===== config.mk =====
export PLATFORM = asap7
export DESIGN_NAME = tl_reg_slave
export DESIGN_NICKNAME = d
export VERILOG_FILES = /design/src/rtl/tl_reg_pkg.sv /design/src/rtl/tl_reg_timeout.sv /design/src/rtl/tl_reg_slave.sv
export SDC_FILE = /design/constraint.sdc
export NUM_CORES = 1
export LEC_CHECK = 0
export ABC_AREA = 1
export BUFFER_PORTS_ARGS = -buffer_cell BUFx2_ASAP7_75t_R
export CORE_ASPECT_RATIO = 0.5
export CORE_MARGIN = 1
export CORE_UTILIZATION = 46
export CORNER = BC
export CTS_BUF_LIST = BUFx8_ASAP7_75t_R
export DETAILED_ROUTE_END_ITERATION = 8
export PLACE_DENSITY = 0.84
export SYNTH_ARGS = -nofsm -noshare
export SYNTH_HDL_FRONTEND = slang
export SYNTH_SLANG_ARGS = --single-unit

===== constraint.sdc =====
# times in ps, capacitances in fF
create_clock -name clock -period 150 [get_ports clock]
set_input_delay 30 -clock clock [delete_from_list [all_inputs] [get_ports clock]]
set_output_delay 30 -clock clock [all_outputs]
set_load 0.5 [all_outputs]

===== src/rtl/tl_reg_pkg.sv =====
// Shared TileLink opcodes, FSM state type and request-classification helpers for tl_reg_slave.
package tl_reg_pkg;

  localparam logic [2:0] OP_PUT_FULL        = 3'd0;
  localparam logic [2:0] OP_PUT_PARTIAL     = 3'd1;
  localparam logic [2:0] OP_ARITH_DATA      = 3'd2;
  localparam logic [2:0] OP_LOGICAL_DATA    = 3'd3;
  localparam logic [2:0] OP_GET             = 3'd4;
  localparam logic [2:0] OP_ACCESS_ACK      = 3'd0;
  localparam logic [2:0] OP_ACCESS_ACK_DATA = 3'd1;

  typedef enum logic [1:0] {
    ST_IDLE,
    ST_REQ,
    ST_WAIT,
    ST_RESP
  } state_t;

  function automatic logic is_legal(input logic [2:0] opcode, input logic [1:0] size);
    return ((opcode == OP_GET) || (opcode == OP_PUT_FULL) || (opcode == OP_PUT_PARTIAL))
           && (size <= 2'd2);
  endfunction

  // Requests whose TileLink response carries data (Get, ArithmeticData, LogicalData).
  function automatic logic returns_data(input logic [2:0] opcode);
    return (opcode == OP_GET) || (opcode == OP_ARITH_DATA) || (opcode == OP_LOGICAL_DATA);
  endfunction

endpackage


===== src/rtl/tl_reg_timeout.sv =====
// WAIT-state watchdog for tl_reg_slave: flags expiry on the TIMEOUT-th consecutive WAIT cycle.
module tl_reg_timeout #(
  parameter int TIMEOUT = 255
) (
  input  logic clock,
  input  logic reset,
  input  logic run,
  output logic expired
);

  localparam int CW = $clog2(TIMEOUT + 1);

  logic [CW-1:0] count_q;

  assign expired = run && (count_q == CW'(TIMEOUT - 1));

  always_ff @(posedge clock or negedge reset) begin
    if (!reset) begin
      count_q <= '0;
    end else if (!run) begin
      count_q <= '0;
    end else if (!expired) begin
      count_q <= count_q + CW'(1);
    end
  end

endmodule


===== src/rtl/tl_reg_slave.sv =====
// TL-UL single-beat slave bridging one outstanding A request onto a simple register port.
// Define TL_REG_TIMEOUT_EN to answer with a denied response when the register port stalls TIMEOUT cycles.
module tl_reg_slave import tl_reg_pkg::*; #(
  parameter int ADDR_W  = 12,
  parameter int SRC_W   = 2,
  parameter int TIMEOUT = 255
) (
  input  logic              clock,
  input  logic              reset,
  input  logic              a_valid,
  input  logic [2:0]        a_opcode,
  input  logic [2:0]        a_param,
  input  logic [1:0]        a_size,
  input  logic [SRC_W-1:0]  a_source,
  input  logic [ADDR_W-1:0] a_address,
  input  logic [3:0]        a_mask,
  input  logic [31:0]       a_data,
  output logic              a_ready,
  output logic              d_valid,
  output logic [2:0]        d_opcode,
  output logic [1:0]        d_param,
  output logic [1:0]        d_size,
  output logic [SRC_W-1:0]  d_source,
  output logic              d_denied,
  output logic [31:0]       d_data,
  input  logic              d_ready,
  output logic              rq_valid,
  output logic              rq_write,
  output logic [ADDR_W-1:0] rq_addr,
  output logic [31:0]       rq_wdata,
  output logic [3:0]        rq_wmask,
  input  logic              rq_ready,
  input  logic              rs_valid,
  input  logic [31:0]       rs_rdata,
  input  logic              rs_error
);

  state_t              state_q, state_d;
  logic [2:0]          op_q;
  logic [1:0]          size_q;
  logic [SRC_W-1:0]    source_q;
  logic [ADDR_W-1:2]   addr_q;
  logic [3:0]          mask_q;
  logic [31:0]         wdata_q;
  logic [31:0]         rdata_q;
  logic                denied_q;
  logic                timeout_hit;
  logic                unused_inputs;

`ifdef TL_REG_TIMEOUT_EN
  tl_reg_timeout #(
    .TIMEOUT (TIMEOUT)
  ) u_timeout (
    .clock   (clock),
    .reset   (reset),
    .run     (state_q == ST_WAIT),
    .expired (timeout_hit)
  );
  assign unused_inputs = ^{a_param, a_address[1:0]};
`else
  assign timeout_hit   = 1'b0;
  assign unused_inputs = ^{a_param, a_address[1:0], 1'(TIMEOUT)};
`endif

  always_ff @(posedge clock or negedge reset) begin
    if (!reset) begin
      state_q <= ST_IDLE;
    end else begin
      state_q <= state_d;
    end
  end

  always_comb begin
    state_d = state_q;
    case (state_q)
      ST_IDLE: if (a_valid) state_d = is_legal(a_opcode, a_size) ? ST_REQ : ST_RESP;
      ST_REQ:  if (rq_ready) state_d = ST_WAIT;
      ST_WAIT: if (rs_valid || timeout_hit) state_d = ST_RESP;
      ST_RESP: if (d_ready) state_d = ST_IDLE;
      default: state_d = ST_IDLE;
    endcase
  end

  // Read data is cleared on A fire so denied and timed-out responses return zero.
  always_ff @(posedge clock or negedge reset) begin
    if (!reset) begin
      op_q     <= '0;
      size_q   <= '0;
      source_q <= '0;
      addr_q   <= '0;
      mask_q   <= '0;
      wdata_q  <= '0;
      rdata_q  <= '0;
      denied_q <= 1'b0;
    end else begin
      if ((state_q == ST_IDLE) && a_valid) begin
        op_q     <= a_opcode;
        size_q   <= a_size;
        source_q <= a_source;
        addr_q   <= a_address[ADDR_W-1:2];
        mask_q   <= a_mask;
        wdata_q  <= a_data;
        rdata_q  <= '0;
        denied_q <= !is_legal(a_opcode, a_size);
      end
      if (state_q == ST_WAIT) begin
        if (rs_valid) begin
          rdata_q  <= rs_rdata;
          denied_q <= rs_error;
        end else if (timeout_hit) begin
          denied_q <= 1'b1;
        end
      end
    end
  end

  assign a_ready  = (state_q == ST_IDLE) && reset;

  assign rq_valid = (state_q == ST_REQ);
  assign rq_write = rq_valid && (op_q != OP_GET);
  assign rq_addr  = {addr_q, 2'b00};
  assign rq_wdata = wdata_q;
  assign rq_wmask = !rq_valid ? 4'h0 : ((op_q == OP_GET) ? 4'hF : mask_q);

  assign d_valid  = (state_q == ST_RESP);
  assign d_opcode = returns_data(op_q) ? OP_ACCESS_ACK_DATA : OP_ACCESS_ACK;
  assign d_param  = 2'd0;
  assign d_size   = size_q;
  assign d_source = source_q;
  assign d_denied = denied_q;
  assign d_data   = (op_q == OP_GET) ? rdata_q : 32'd0;

endmodule


==> flow_summary_export.csv, run 1 <==
group,metric,value,unit
drt,ant_nets,0,
finish,finalNonFillerCells,833,
placement,dp_hpwl,1.04,mm
setup_path,slowest_delay,40,ps
global_routing,track_usage,9.85,%
finish,diodes,0,
global_routing,grt_overflow,0,
synth,synthFlopType,"DFFASRHQNx1",
finish,drive_gt1_share,43.1,%
power,total_power,4670,uW
placement,dp_cells,741,
power,p_leak,0.0517,uW
timing,setup_viol,129,
drt,wirelength_m2,526,microns
finish,mostFrequentLayoutCells,"BUFx2, DFFASRHQNx1, TIEHIx1, INVx1, AND3x1",
synth,ys_warn_count,1,
global_routing,grt_pass1_wl,2.36,mm
global_routing,grt_pass1_vias,5006,
floorplanning,core,128,sq um
power,vdd_drop_max,17.7,mV
cts,ctsLongestPathBuffers,2,
drt,dr.pass1.iters,3,
floorplanning,die_x,18.3,microns
floorplanning,initial_utilization,48.1,%
cts,cts_inserted_buffers,9,
setup_path,start_kind,"flip-flop",
setup_path,critPathTopFamily,"buffers and inverters",
setup_path,worstPathCellList,"INVx1 -> AND3x4 -> INVx6 -> BUFx12f -> NOR2x2 -> BUFx3",
placement,gp_congestion,0.559,
synth,netlist_instances,416,
cts,clock_sinks,88,
timing,hold_slack,0.636,ps
timing,slew_headroom,61.1,%
cts,htreeDepth,3,
setup_path,arrival,172,ps
timing,fmax,4940,MHz
cts,clk_pin_slew,14,ps
timing,finalCritPeriodShare,135,%
drt,wire_per_inst,2.04,microns
drt,drt-total-wl,1.70,mm
synth,synth.avg_cell_area,0.148,sq um
finish,fill_cells,502,
floorplanning,io_pins,191,
run,maxCapViolations,0,
synth,synthArstFlopShare,100,%
drt,drcViolationCount,0,
timing,worst_slack,-52.3,ps
timing,timing.setup.tns,-4069,ps
cts,clock_latency,41,ps
drt,dr_total_vias,5306,
synth,synth.cell_area,61.5,sq um
drt,viasPerCell,6.37,
synth,synth-seq-area-share,54.3,%
floorplanning,fp.dieH,10.2,microns
setup_path,critPathRequiredTime,120,ps
power,power.density,49500,mW/mm^2
floorplanning,rows,29,
finish,syn_to_final_growth,53.4,%
setup_path,crit_slowest_cell,"DFFASRHQNx1",
timing,finClkSkew,2.71,ps
setup_path,critical_path_class,"flip-flop to primary output",
setup_path,cp-end-kind,"primary output",
timing,period_minus_slack,202,ps
synth,synth_seq_cells,88,
run_status,violations,"setup timing",
finish,final_common_cell,"BUFx2",
synth,synth.distinct_cells,25,
drt,drt_iter0_markers,90,
run_status,status,"finished with violations",
placement,io_buffers,179,
cts,clockRootBuffer,"BUFx8",
timing,finalMaxSlewViolations,0,
global_routing,grt_max_degree,89,
drt,m4_length,162,microns
timing,tightestPinTransition,124,ps
hold_path,min_path_type,"primary input to flip-flop",
floorplanning,die_area,187,sq um
setup_path,cp.buffers_inverters,4,
drt,route.m3.wl,874,microns
timing,rsz0062_at_grt,"yes",
finish,layout.nets,869,
timing,hold_violations,0,
setup_path,worst-path-max-fanout,8,
cts,cts_tree,"done",
finish,final_core_util,73.9,%
-- logic make-up (layout without fill, tap and decap cells) --
| kind of cell | count (synthesis) | in the layout | synth area share (%) |
|---|---|---|---|
| flip-flops | 88 | 88 | 54.3 |
| AO/OA/AOI/OAI | 95 | 95 | 17.4 |
| other | 2 | 94 | 0.142 |
| buffers and inverters | 122 | 388 | 11.6 |
| AND/OR/NAND/NOR | 109 | 110 | 16.6 |
-- repair_timing --
item / in CTS / in global routing
pin swaps: 31 / 35
gates cloned: 11 / 9
gates resized for setup: 81 / 60
hold buffers: 26 / 4
endpoints found under the setup margin: 80 / 129
setup buffers: 18 / 21
hold endpoints to repair: 26 / 4
-- flip-flops by register name (all words and copies together) (netlist names) --
name,cells
d_denied,1
mask_q,4
d_source,2
rdata_q,32
addr_q,10
op_q,3
state_q,2
rq_wdata,32
d_size,2
-- worst reg2reg max path, stage delays in order, from the launching register on --
cell,delay (ps)
DFFASRHQNx1,43
BUFx6f,18
BUFx6f,14
BUFx12f,13
NAND3x2,17
BUFx6f,20
BUFx6f,15
BUFx6f,14
AO21x1,16
-- power breakdown --
| part | switching, uW | leakage, uW | internal (uW) |
|---|---|---|---|
| logic | 1060 | 0.0401 | 1320 |
| clock network | 306 | 0.00157 | 285 |
| registers | 267 | 0.00999 | 1430 |
-- cell usage after synthesis, types with 3 or more instances --
library cell  instances  area (sq um)
DFFASRHQNx1          88          33.4
INVx1                86          3.76
AND3x1               50          4.37
AO21x1               47          4.11
NOR2x1               35          3.06
OAI22x1              32          4.67
BUFx2                24          1.75
NAND2x1              15          1.31
AOI21x1               6         0.700
OA21x2                6         0.612
BUFx3                 4         0.350
BUFx12f               3         0.787
NAND3x1               3         0.481
OAI21x1               3         0.350
-- area by class of cell --
cell class                      instances  area (sq um)  area share [%]
Timing Repair Buffer                  285          27.0            28.6
Clock inverter                          5         0.321           0.340
Sequential cell                        88          33.4            35.4
Tie cell                               94          4.11            4.36
Inverter                               89          4.07            4.31
Multi-Input combinational cell        205          22.2            23.5
Tap cell                               58          1.69            1.79
Clock buffer                            9          1.57            1.67
-- final timing paths --
kind / from / end / slack, ps / cells past startpoint
setup / recovery: op_q[2]$_DFFE_PN0P_ / d_data[4] / -52 / 6
hold / removal: rs_rdata[3] / rdata_q[3]$_DFF_PN0_ / 0.6 / 3
setup reg to reg: state_q[1]$_DFFE_PN0P_ / rq_wdata[18]$_DFFE_PN0P_ / -32 / 8
hold reg to reg: rdata_q[8]$_DFF_PN0_ / rdata_q[8]$_DFF_PN0_ / 39 / 1
max in group asynchronous: reset / rdata_q[17]$_DFF_PN0_ / 101 / 2
min in group asynchronous: reset / addr_q[10]$_DFFE_PN0P_ / 12 / 2
-- stage by stage --
step	instance area, sq um	worst slack (ps)
2_1_floorplan	65.9	-7.36
3_3_place_gp	80.4	-5.11
3_5_place_dp	80.4	-7.89
4_1_cts	90.1	-47.7
5_1_grt	94.3	-56.6
6_report	94.3	-52.3
-- layer usage --
metal	GRT usage, %	vias to the layer above	share of wire (%)
M7	0	-	0
M6	0	0	0
M5	4.64	2	8.0
M4	3.21	149	9.5
M3	21.0	444	51
M2	19.4	2786	31
M1	-	1925	-
Note: power is estimated with default switching activity, not from simulation.
==> run 2, diff against run 1 <==
--- a/config.mk
+++ b/config.mk
@@ -14,6 +14,7 @@
 export CTS_BUF_LIST = BUFx8_ASAP7_75t_R
 export DETAILED_ROUTE_END_ITERATION = 8
 export PLACE_DENSITY = 0.84
+export RECOVER_POWER = 25
 export SYNTH_ARGS = -nofsm -noshare
 export SYNTH_HDL_FRONTEND = slang
 export SYNTH_SLANG_ARGS = --single-unit
==> run 2 against run 1 <==
Net effect:
- clock power about the same
- register-to-register slack hardly changed
- flip-flop and latch count is the same
- first-iteration DRC count did not move
- final cell count did not move
- die area is the same
- setup slack is essentially flat
- count of clock-buffer cells in the layout is the same
- the flow still finishes with violations (setup timing)
- total power hardly changed
- global-route usage did not move
- hold slack about the same
==> flow_summary_export.csv, run 2 (synthesis results as in run 1) <==
group,metric,value,unit
run_status,status,"finished with violations",
run_status,violations,"setup timing",
timing,rsz0062_at_grt,"yes",
timing,setup_viol,129,
cts,clockRootBuffer,"BUFx8",
drt,route.m3.wl,875,microns
drt,viasPerCell,6.37,
finish,design_area,94.2,sq um
setup_path,arrival,172,ps
setup_path,r2r_slack,-32,ps
finish,drive_gt1_share,43.1,%
finish,fill_cells,502,
power,vdd_drop_max,17.7,mV
drt,drcViolationCount,0,
drt,m4_length,162,microns
global_routing,grt_pass1_vias,5006,
cts,ctsLongestPathBuffers,2,
timing,finalMaxSlewViolations,0,
hold_path,min_path_type,"primary input to flip-flop",
setup_path,worstReg2RegStart,"state_q[1]$_DFFE_PN0P_",
floorplanning,initial_utilization,48.1,%
drt,dr_total_vias,5306,
setup_path,r2r-end,"rq_wdata[18]$_DFFE_PN0P_",
power,power.density,49600,mW/mm^2
run,maxCapViolations,0,
timing,finClkSkew,2.71,ps
timing,timing.setup.tns,-4069,ps
setup_path,cp-end-kind,"primary output",
timing,worst_slack,-52.3,ps
drt,dr.pass1.iters,3,
global_routing,grt_overflow,0,
drt,drt-total-wl,1.70,mm
floorplanning,die_area,187,sq um
finish,syn_to_final_growth,53.3,%
placement,io_buffers,179,
setup_path,ff2ff_path_depth,8,
setup_path,crit_end,"d_data[4]",
placement,place_area,80.4,sq um
floorplanning,io_pins,191,
floorplanning,core,128,sq um
placement,gp_congestion,0.559,
cts,clock_sinks,88,
timing,fmax,4940,MHz
setup_path,start_kind,"flip-flop",
drt,ant_nets,0,
floorplanning,die_x,18.3,microns
drt,wirelength_m2,527,microns
finish,diodes,0,
cts,htreeDepth,3,
global_routing,grt_pass1_wl,2.36,mm
power,p_leak,0.0516,uW
finish,final_common_cell,"BUFx2",
timing,tightestPinTransition,292,ps
cts,clk_pin_slew,14,ps
global_routing,track_usage,9.85,%
drt,drt_iter0_markers,90,
drt,wire_per_inst,2.04,microns
timing,period_minus_slack,202,ps
finish,layout.nets,869,
setup_path,critPathRequiredTime,120,ps
timing,finalCritPeriodShare,135,%
timing,slew_headroom,8.89,%
setup_path,critical_path_class,"flip-flop to primary output",
cts,cts_tree,"done",
global_routing,grt_max_degree,89,
cts,cts_inserted_buffers,9,
cts,clock_latency,41,ps
finish,mostFrequentLayoutCells,"BUFx2, DFFASRHQNx1, TIEHIx1, INVx1, AND3x1",
floorplanning,fp.dieH,10.2,microns
floorplanning,rows,29,
setup_path,worst-path-max-fanout,8,
timing,hold_violations,0,
setup_path,crit_start,"op_q[2]$_DFFE_PN0P_",
placement,dp_hpwl,1.04,mm
## run 2: cell count changes in the layout (fill, tap and decap cells not counted)
cell | previous run | this run
BUFx2 | 192 | 193
BUFx6f | 40 | 39
## run 2: what timing repair did
| action | CTS | global route |
|---|---|---|
| setup buffers | 18 | 21 |
| hold buffers | 26 | 4 |
| endpoints found under the hold margin | 26 | 4 |
| pin swaps | 31 | 35 |
| gates resized for setup | 81 | 60 |
| endpoints found under the setup margin | 80 | 129 |
| gates cloned | 11 | 9 |
## run 2: layer usage
layer	track usage [%]	share of wire [%]
M2	19.4	31
M6	0	0
M3	21.0	51
M4	3.21	9.5
M7	0	0
M5	4.64	8.0
## run 2: layout make-up
type / instances / area [sq um] / area share [%]
Clock buffer: 9 / 1.57 / 1.67
Clock inverter: 5 / 0.321 / 0.340
Inverter: 89 / 4.07 / 4.32
Multi-Input combinational cell: 205 / 22.2 / 23.5
Sequential cell: 88 / 33.4 / 35.4
Tap cell: 58 / 1.69 / 1.79
Tie cell: 94 / 4.11 / 4.36
Timing Repair Buffer: 285 / 26.9 / 28.6
## run 2: worst max-delay path, stage by stage, from the launching register on
cell and delay (ps):
DFFASRHQNx1 40, INVx1 12, AND3x4 24, INVx6 10, BUFx12f 18, NOR2x2 8
BUFx3 12
## run 2: how the worst min path moves through the flow
stage,start,to,slack (ps),depth (start not counted)
floorplan,reset,addr_q[10]$_DFFE_PN0P_,13,0
global placement,rdata_q[29]$_DFF_PN0_,rdata_q[29]$_DFF_PN0_,38,1
detailed placement,rdata_q[22]$_DFF_PN0_,rdata_q[22]$_DFF_PN0_,39,1
CTS,rs_rdata[31],rdata_q[31]$_DFF_PN0_,0.08,3
global route,rs_rdata[3],rdata_q[3]$_DFF_PN0_,1,3
finish,rs_rdata[3],rdata_q[3]$_DFF_PN0_,0.6,3
## run 2: metrics by stage
stage	utilization (%)	hold slack, ps	cells	total power (uW)	setup slack [ps]
6_report	73.8	0.634	833	4670	-52.3
5_1_grt	73.8	0.986	833	4800	-56.6
4_1_cts	70.6	0.0798	809	4380	-47.7
3_5_place_dp	63.0	38.9	741	3380	-7.89
3_3_place_gp	63.0	38.5	741	3350	-5.11
2_1_floorplan	-	13.1	508	2880	-7.36
## run 2: power by group
group          leakage (uW)  total (uW)  internal (uW)  switching (uW)
logic                0.0401        2380           1320            1060
registers           0.00999        1700           1430             267
clock network       0.00157         591            285             306
==> run 3, diff against run 2 <==
--- a/config.mk
+++ b/config.mk
@@ -7,7 +7,6 @@
 export LEC_CHECK = 0
 export ABC_AREA = 1
 export BUFFER_PORTS_ARGS = -buffer_cell BUFx2_ASAP7_75t_R
-export CORE_ASPECT_RATIO = 0.5
 export CORE_MARGIN = 1
 export CORE_UTILIZATION = 46
 export CORNER = BC
==> run 3 against run 2 <==
Net effect:
- the run still ends with setup timing unresolved
- count of clock-buffer cells in the layout is the same
- via count is 3.6% lower
- combinational power fell by 9.7%
- first-iteration DRC count is 17% higher
- non-clock buffer count is 21 lower
- fmax grew 3.0%
- setup slack better by 5.9 ps
- critical path type unchanged
- critical endpoint is now d_data[1]
==> flow_summary_export.csv, run 3 (synthesis results as in run 1) <==
group,metric,value,unit
cts,clk_pin_slew,14,ps
finish,layout.nets,853,
finish,design_area,91.4,sq um
timing,finClkSkew,2.04,ps
power,p_leak,0.0475,uW
drt,wire_per_inst,1.90,microns
timing,setup_viol,128,
run_status,status,"finished with violations",
finish,mostFrequentLayoutCells,"BUFx2, DFFASRHQNx1, TIEHIx1, INVx1, AND3x1",
drt,dr.pass1.iters,3,
floorplanning,io_pins,191,
drt,ant_nets,0,
setup_path,critical_path_class,"flip-flop to primary output",
global_routing,grt_pass1_vias,4966,
timing,finalCritPeriodShare,131,%
setup_path,critPathRequiredTime,120,ps
drt,dr_total_vias,5117,
finish,fill_cells,569,
timing,worst_slack,-46.4,ps
timing,finalMaxSlewViolations,0,
timing,slew_headroom,9.58,%
floorplanning,die_x,13.6,microns
cts,clock_sinks,88,
power,swShare,35.3,%
run_status,violations,"setup timing",
placement,place_area,81.1,sq um
power,p_seq_share,37.8,%
drt,viasPerCell,6.06,
floorplanning,initial_utilization,47.1,%
global_routing,grt_max_degree,89,
floorplanning,fp.dieH,13.6,microns
cts,clock_latency,41,ps
cts,cts_tree,"done",
finish,final_core_util,70.1,%
setup_path,crit_slowest_cell,"DFFASRHQNx1",
power,vdd_drop_max,15.2,mV
placement,dp_hpwl,1.06,mm
timing,tightestPinTransition,289,ps
setup_path,cp.buffers_inverters,3,
power,combPwrFrac,48.5,%
timing,rsz0062_at_grt,"yes",
finish,syn_to_final_growth,48.6,%
setup_path,worstPathCellList,"AND3x4 -> INVx5 -> BUFx12f -> NOR2x1 -> BUFx2",
finish,diodes,0,
power,p_clk_share,13.7,%
setup_path,critPathTopFamily,"flip-flops",
drt,drt-total-wl,1.60,mm
setup_path,slowest_delay,46,ps
cts,clockRootBuffer,"BUFx8",
floorplanning,core,130,sq um
global_routing,grt_overflow,0,
finish,final_common_cell,"BUFx2",
setup_path,worst-path-max-fanout,12,
timing,period_minus_slack,196,ps
cts,htreeDepth,3,
global_routing,track_usage,10.6,%
cts,cts_inserted_buffers,9,
finish,drive_gt1_share,40.9,%
placement,io_buffers,179,
hold_path,min_path_type,"primary input to flip-flop",
timing,hold_violations,0,
setup_path,cp-end-kind,"primary output",
power,power.density,48600,mW/mm^2
drt,drt_iter0_markers,105,
power,internal_power,2870,uW
floorplanning,die_area,184,sq um
cts,ctsLongestPathBuffers,2,
setup_path,arrival,166,ps
setup_path,start_kind,"flip-flop",
power,power_switching,1570,uW
placement,gp_congestion,0.566,
global_routing,grt_pass1_wl,2.46,mm
timing,fmax,5090,MHz
run,maxCapViolations,0,
drt,drcViolationCount,0,
floorplanning,rows,42,
run 3: cell types whose count changed in the layout (fill, tap and decap cells not counted), moves of 3 or more:
| cell | previous run | this run |
|---|---|---|
| BUFx6f | 39 | 27 |
| NOR2x1 | 23 | 32 |
| NOR2x2 | 13 | 4 |
| BUFx12f | 14 | 6 |
| BUFx3 | 36 | 31 |
| BUFx2 | 193 | 197 |
| INVx1 | 87 | 84 |
| INVx3 | 2 | 5 |
| NAND2x1 | 9 | 12 |
| NAND2x2 | 8 | 5 |
run 3: area by class of cell:
cell class              count  area [sq um]  area share, %
inverters                  89          4.08           4.47
clock buffers               9          1.57           1.72
multi-input cells         210          22.3           24.4
tie cells                  94          4.11           4.50
well taps                  84          2.45           2.68
clock inverters             6         0.437          0.479
repair buffers            264          23.0           25.2
flip-flops and latches     88          33.4           36.5
run 3: final timing paths:
kind | from | end | cells after the start | slack [ps]
setup / recovery | op_q[0]$_DFFE_PN0P_ | d_data[1] | 5 | -46
hold / removal | rs_rdata[0] | rdata_q[0]$_DFF_PN0_ | 3 | 1
setup reg to reg | state_q[1]$_DFFE_PN0P_ | rdata_q[15]$_DFF_PN0_ | 7 | -32
hold reg to reg | rdata_q[23]$_DFF_PN0_ | rdata_q[23]$_DFF_PN0_ | 1 | 39
max in group asynchronous | reset | rq_wdata[11]$_DFFE_PN0P_ | 2 | 27
min in group asynchronous | reset | d_denied$_DFF_PN0_ | 2 | 64
run 3: through the flow:
| step | TNS (ps) | instances | power, uW | setup slack [ps] | hold slack [ps] |
|---|---|---|---|---|---|
| 4_1_cts | -4079 | 831 | 4340 | -44.9 | 0.127 |
| 5_1_grt | -4511 | 844 | 4580 | -52.4 | 0.0332 |
| 3_3_place_gp | -447 | 766 | 3350 | -10.0 | 38.6 |
| 6_report | -3941 | 844 | 4440 | -46.4 | 1.08 |
| 3_5_place_dp | -608 | 766 | 3380 | -14.1 | 38.9 |
| 2_1_floorplan | -225 | 508 | 2880 | -7.36 | 13.1 |
run 3: repair_timing:
item                       CTS  global route
setup buffers               17            11
setup endpoints to repair  128           129
gates cloned                13             3
hold endpoints to repair    20             6
pin swaps                   55            21
hold buffers                20             6
gates resized for setup     70            18
run 3: power groups by stage:
| stage | clock, uW | sequential (uW) | combinational (uW) |
|---|---|---|---|
| detailed placement | 0 | 1700 | 1690 |
| global placement | 0 | 1690 | 1670 |
| floorplan | 0 | 1670 | 1210 |
| CTS | 609 | 1670 | 2060 |
| global route | 637 | 1700 | 2250 |
| finish | 609 | 1680 | 2150 |
run 3: routing by layer:
| layer | track usage (%) | share of wire (%) | vias up | wire (microns) |
|---|---|---|---|---|
| M7 | 0 | 0 | - | 0 |
| M6 | 0 | 0 | 0 | 0 |
| M5 | 5.12 | 6.2 | 0 | 99 |
| M4 | 5.30 | 15 | 88 | 242 |
| M3 | 19.9 | 45 | 446 | 728 |
| M2 | 22.3 | 33 | 2684 | 532 |
| M1 | - | - | 1899 | - |
run 3: worst reg2reg max path, stage delays in order (launching register included):
cell and delay [ps]:
DFFASRHQNx1 44, BUFx3 19, BUFx4f 20, NOR2x2 12, NAND2x2 10, BUFx6f 15, BUFx10 20, OAI22x1 28
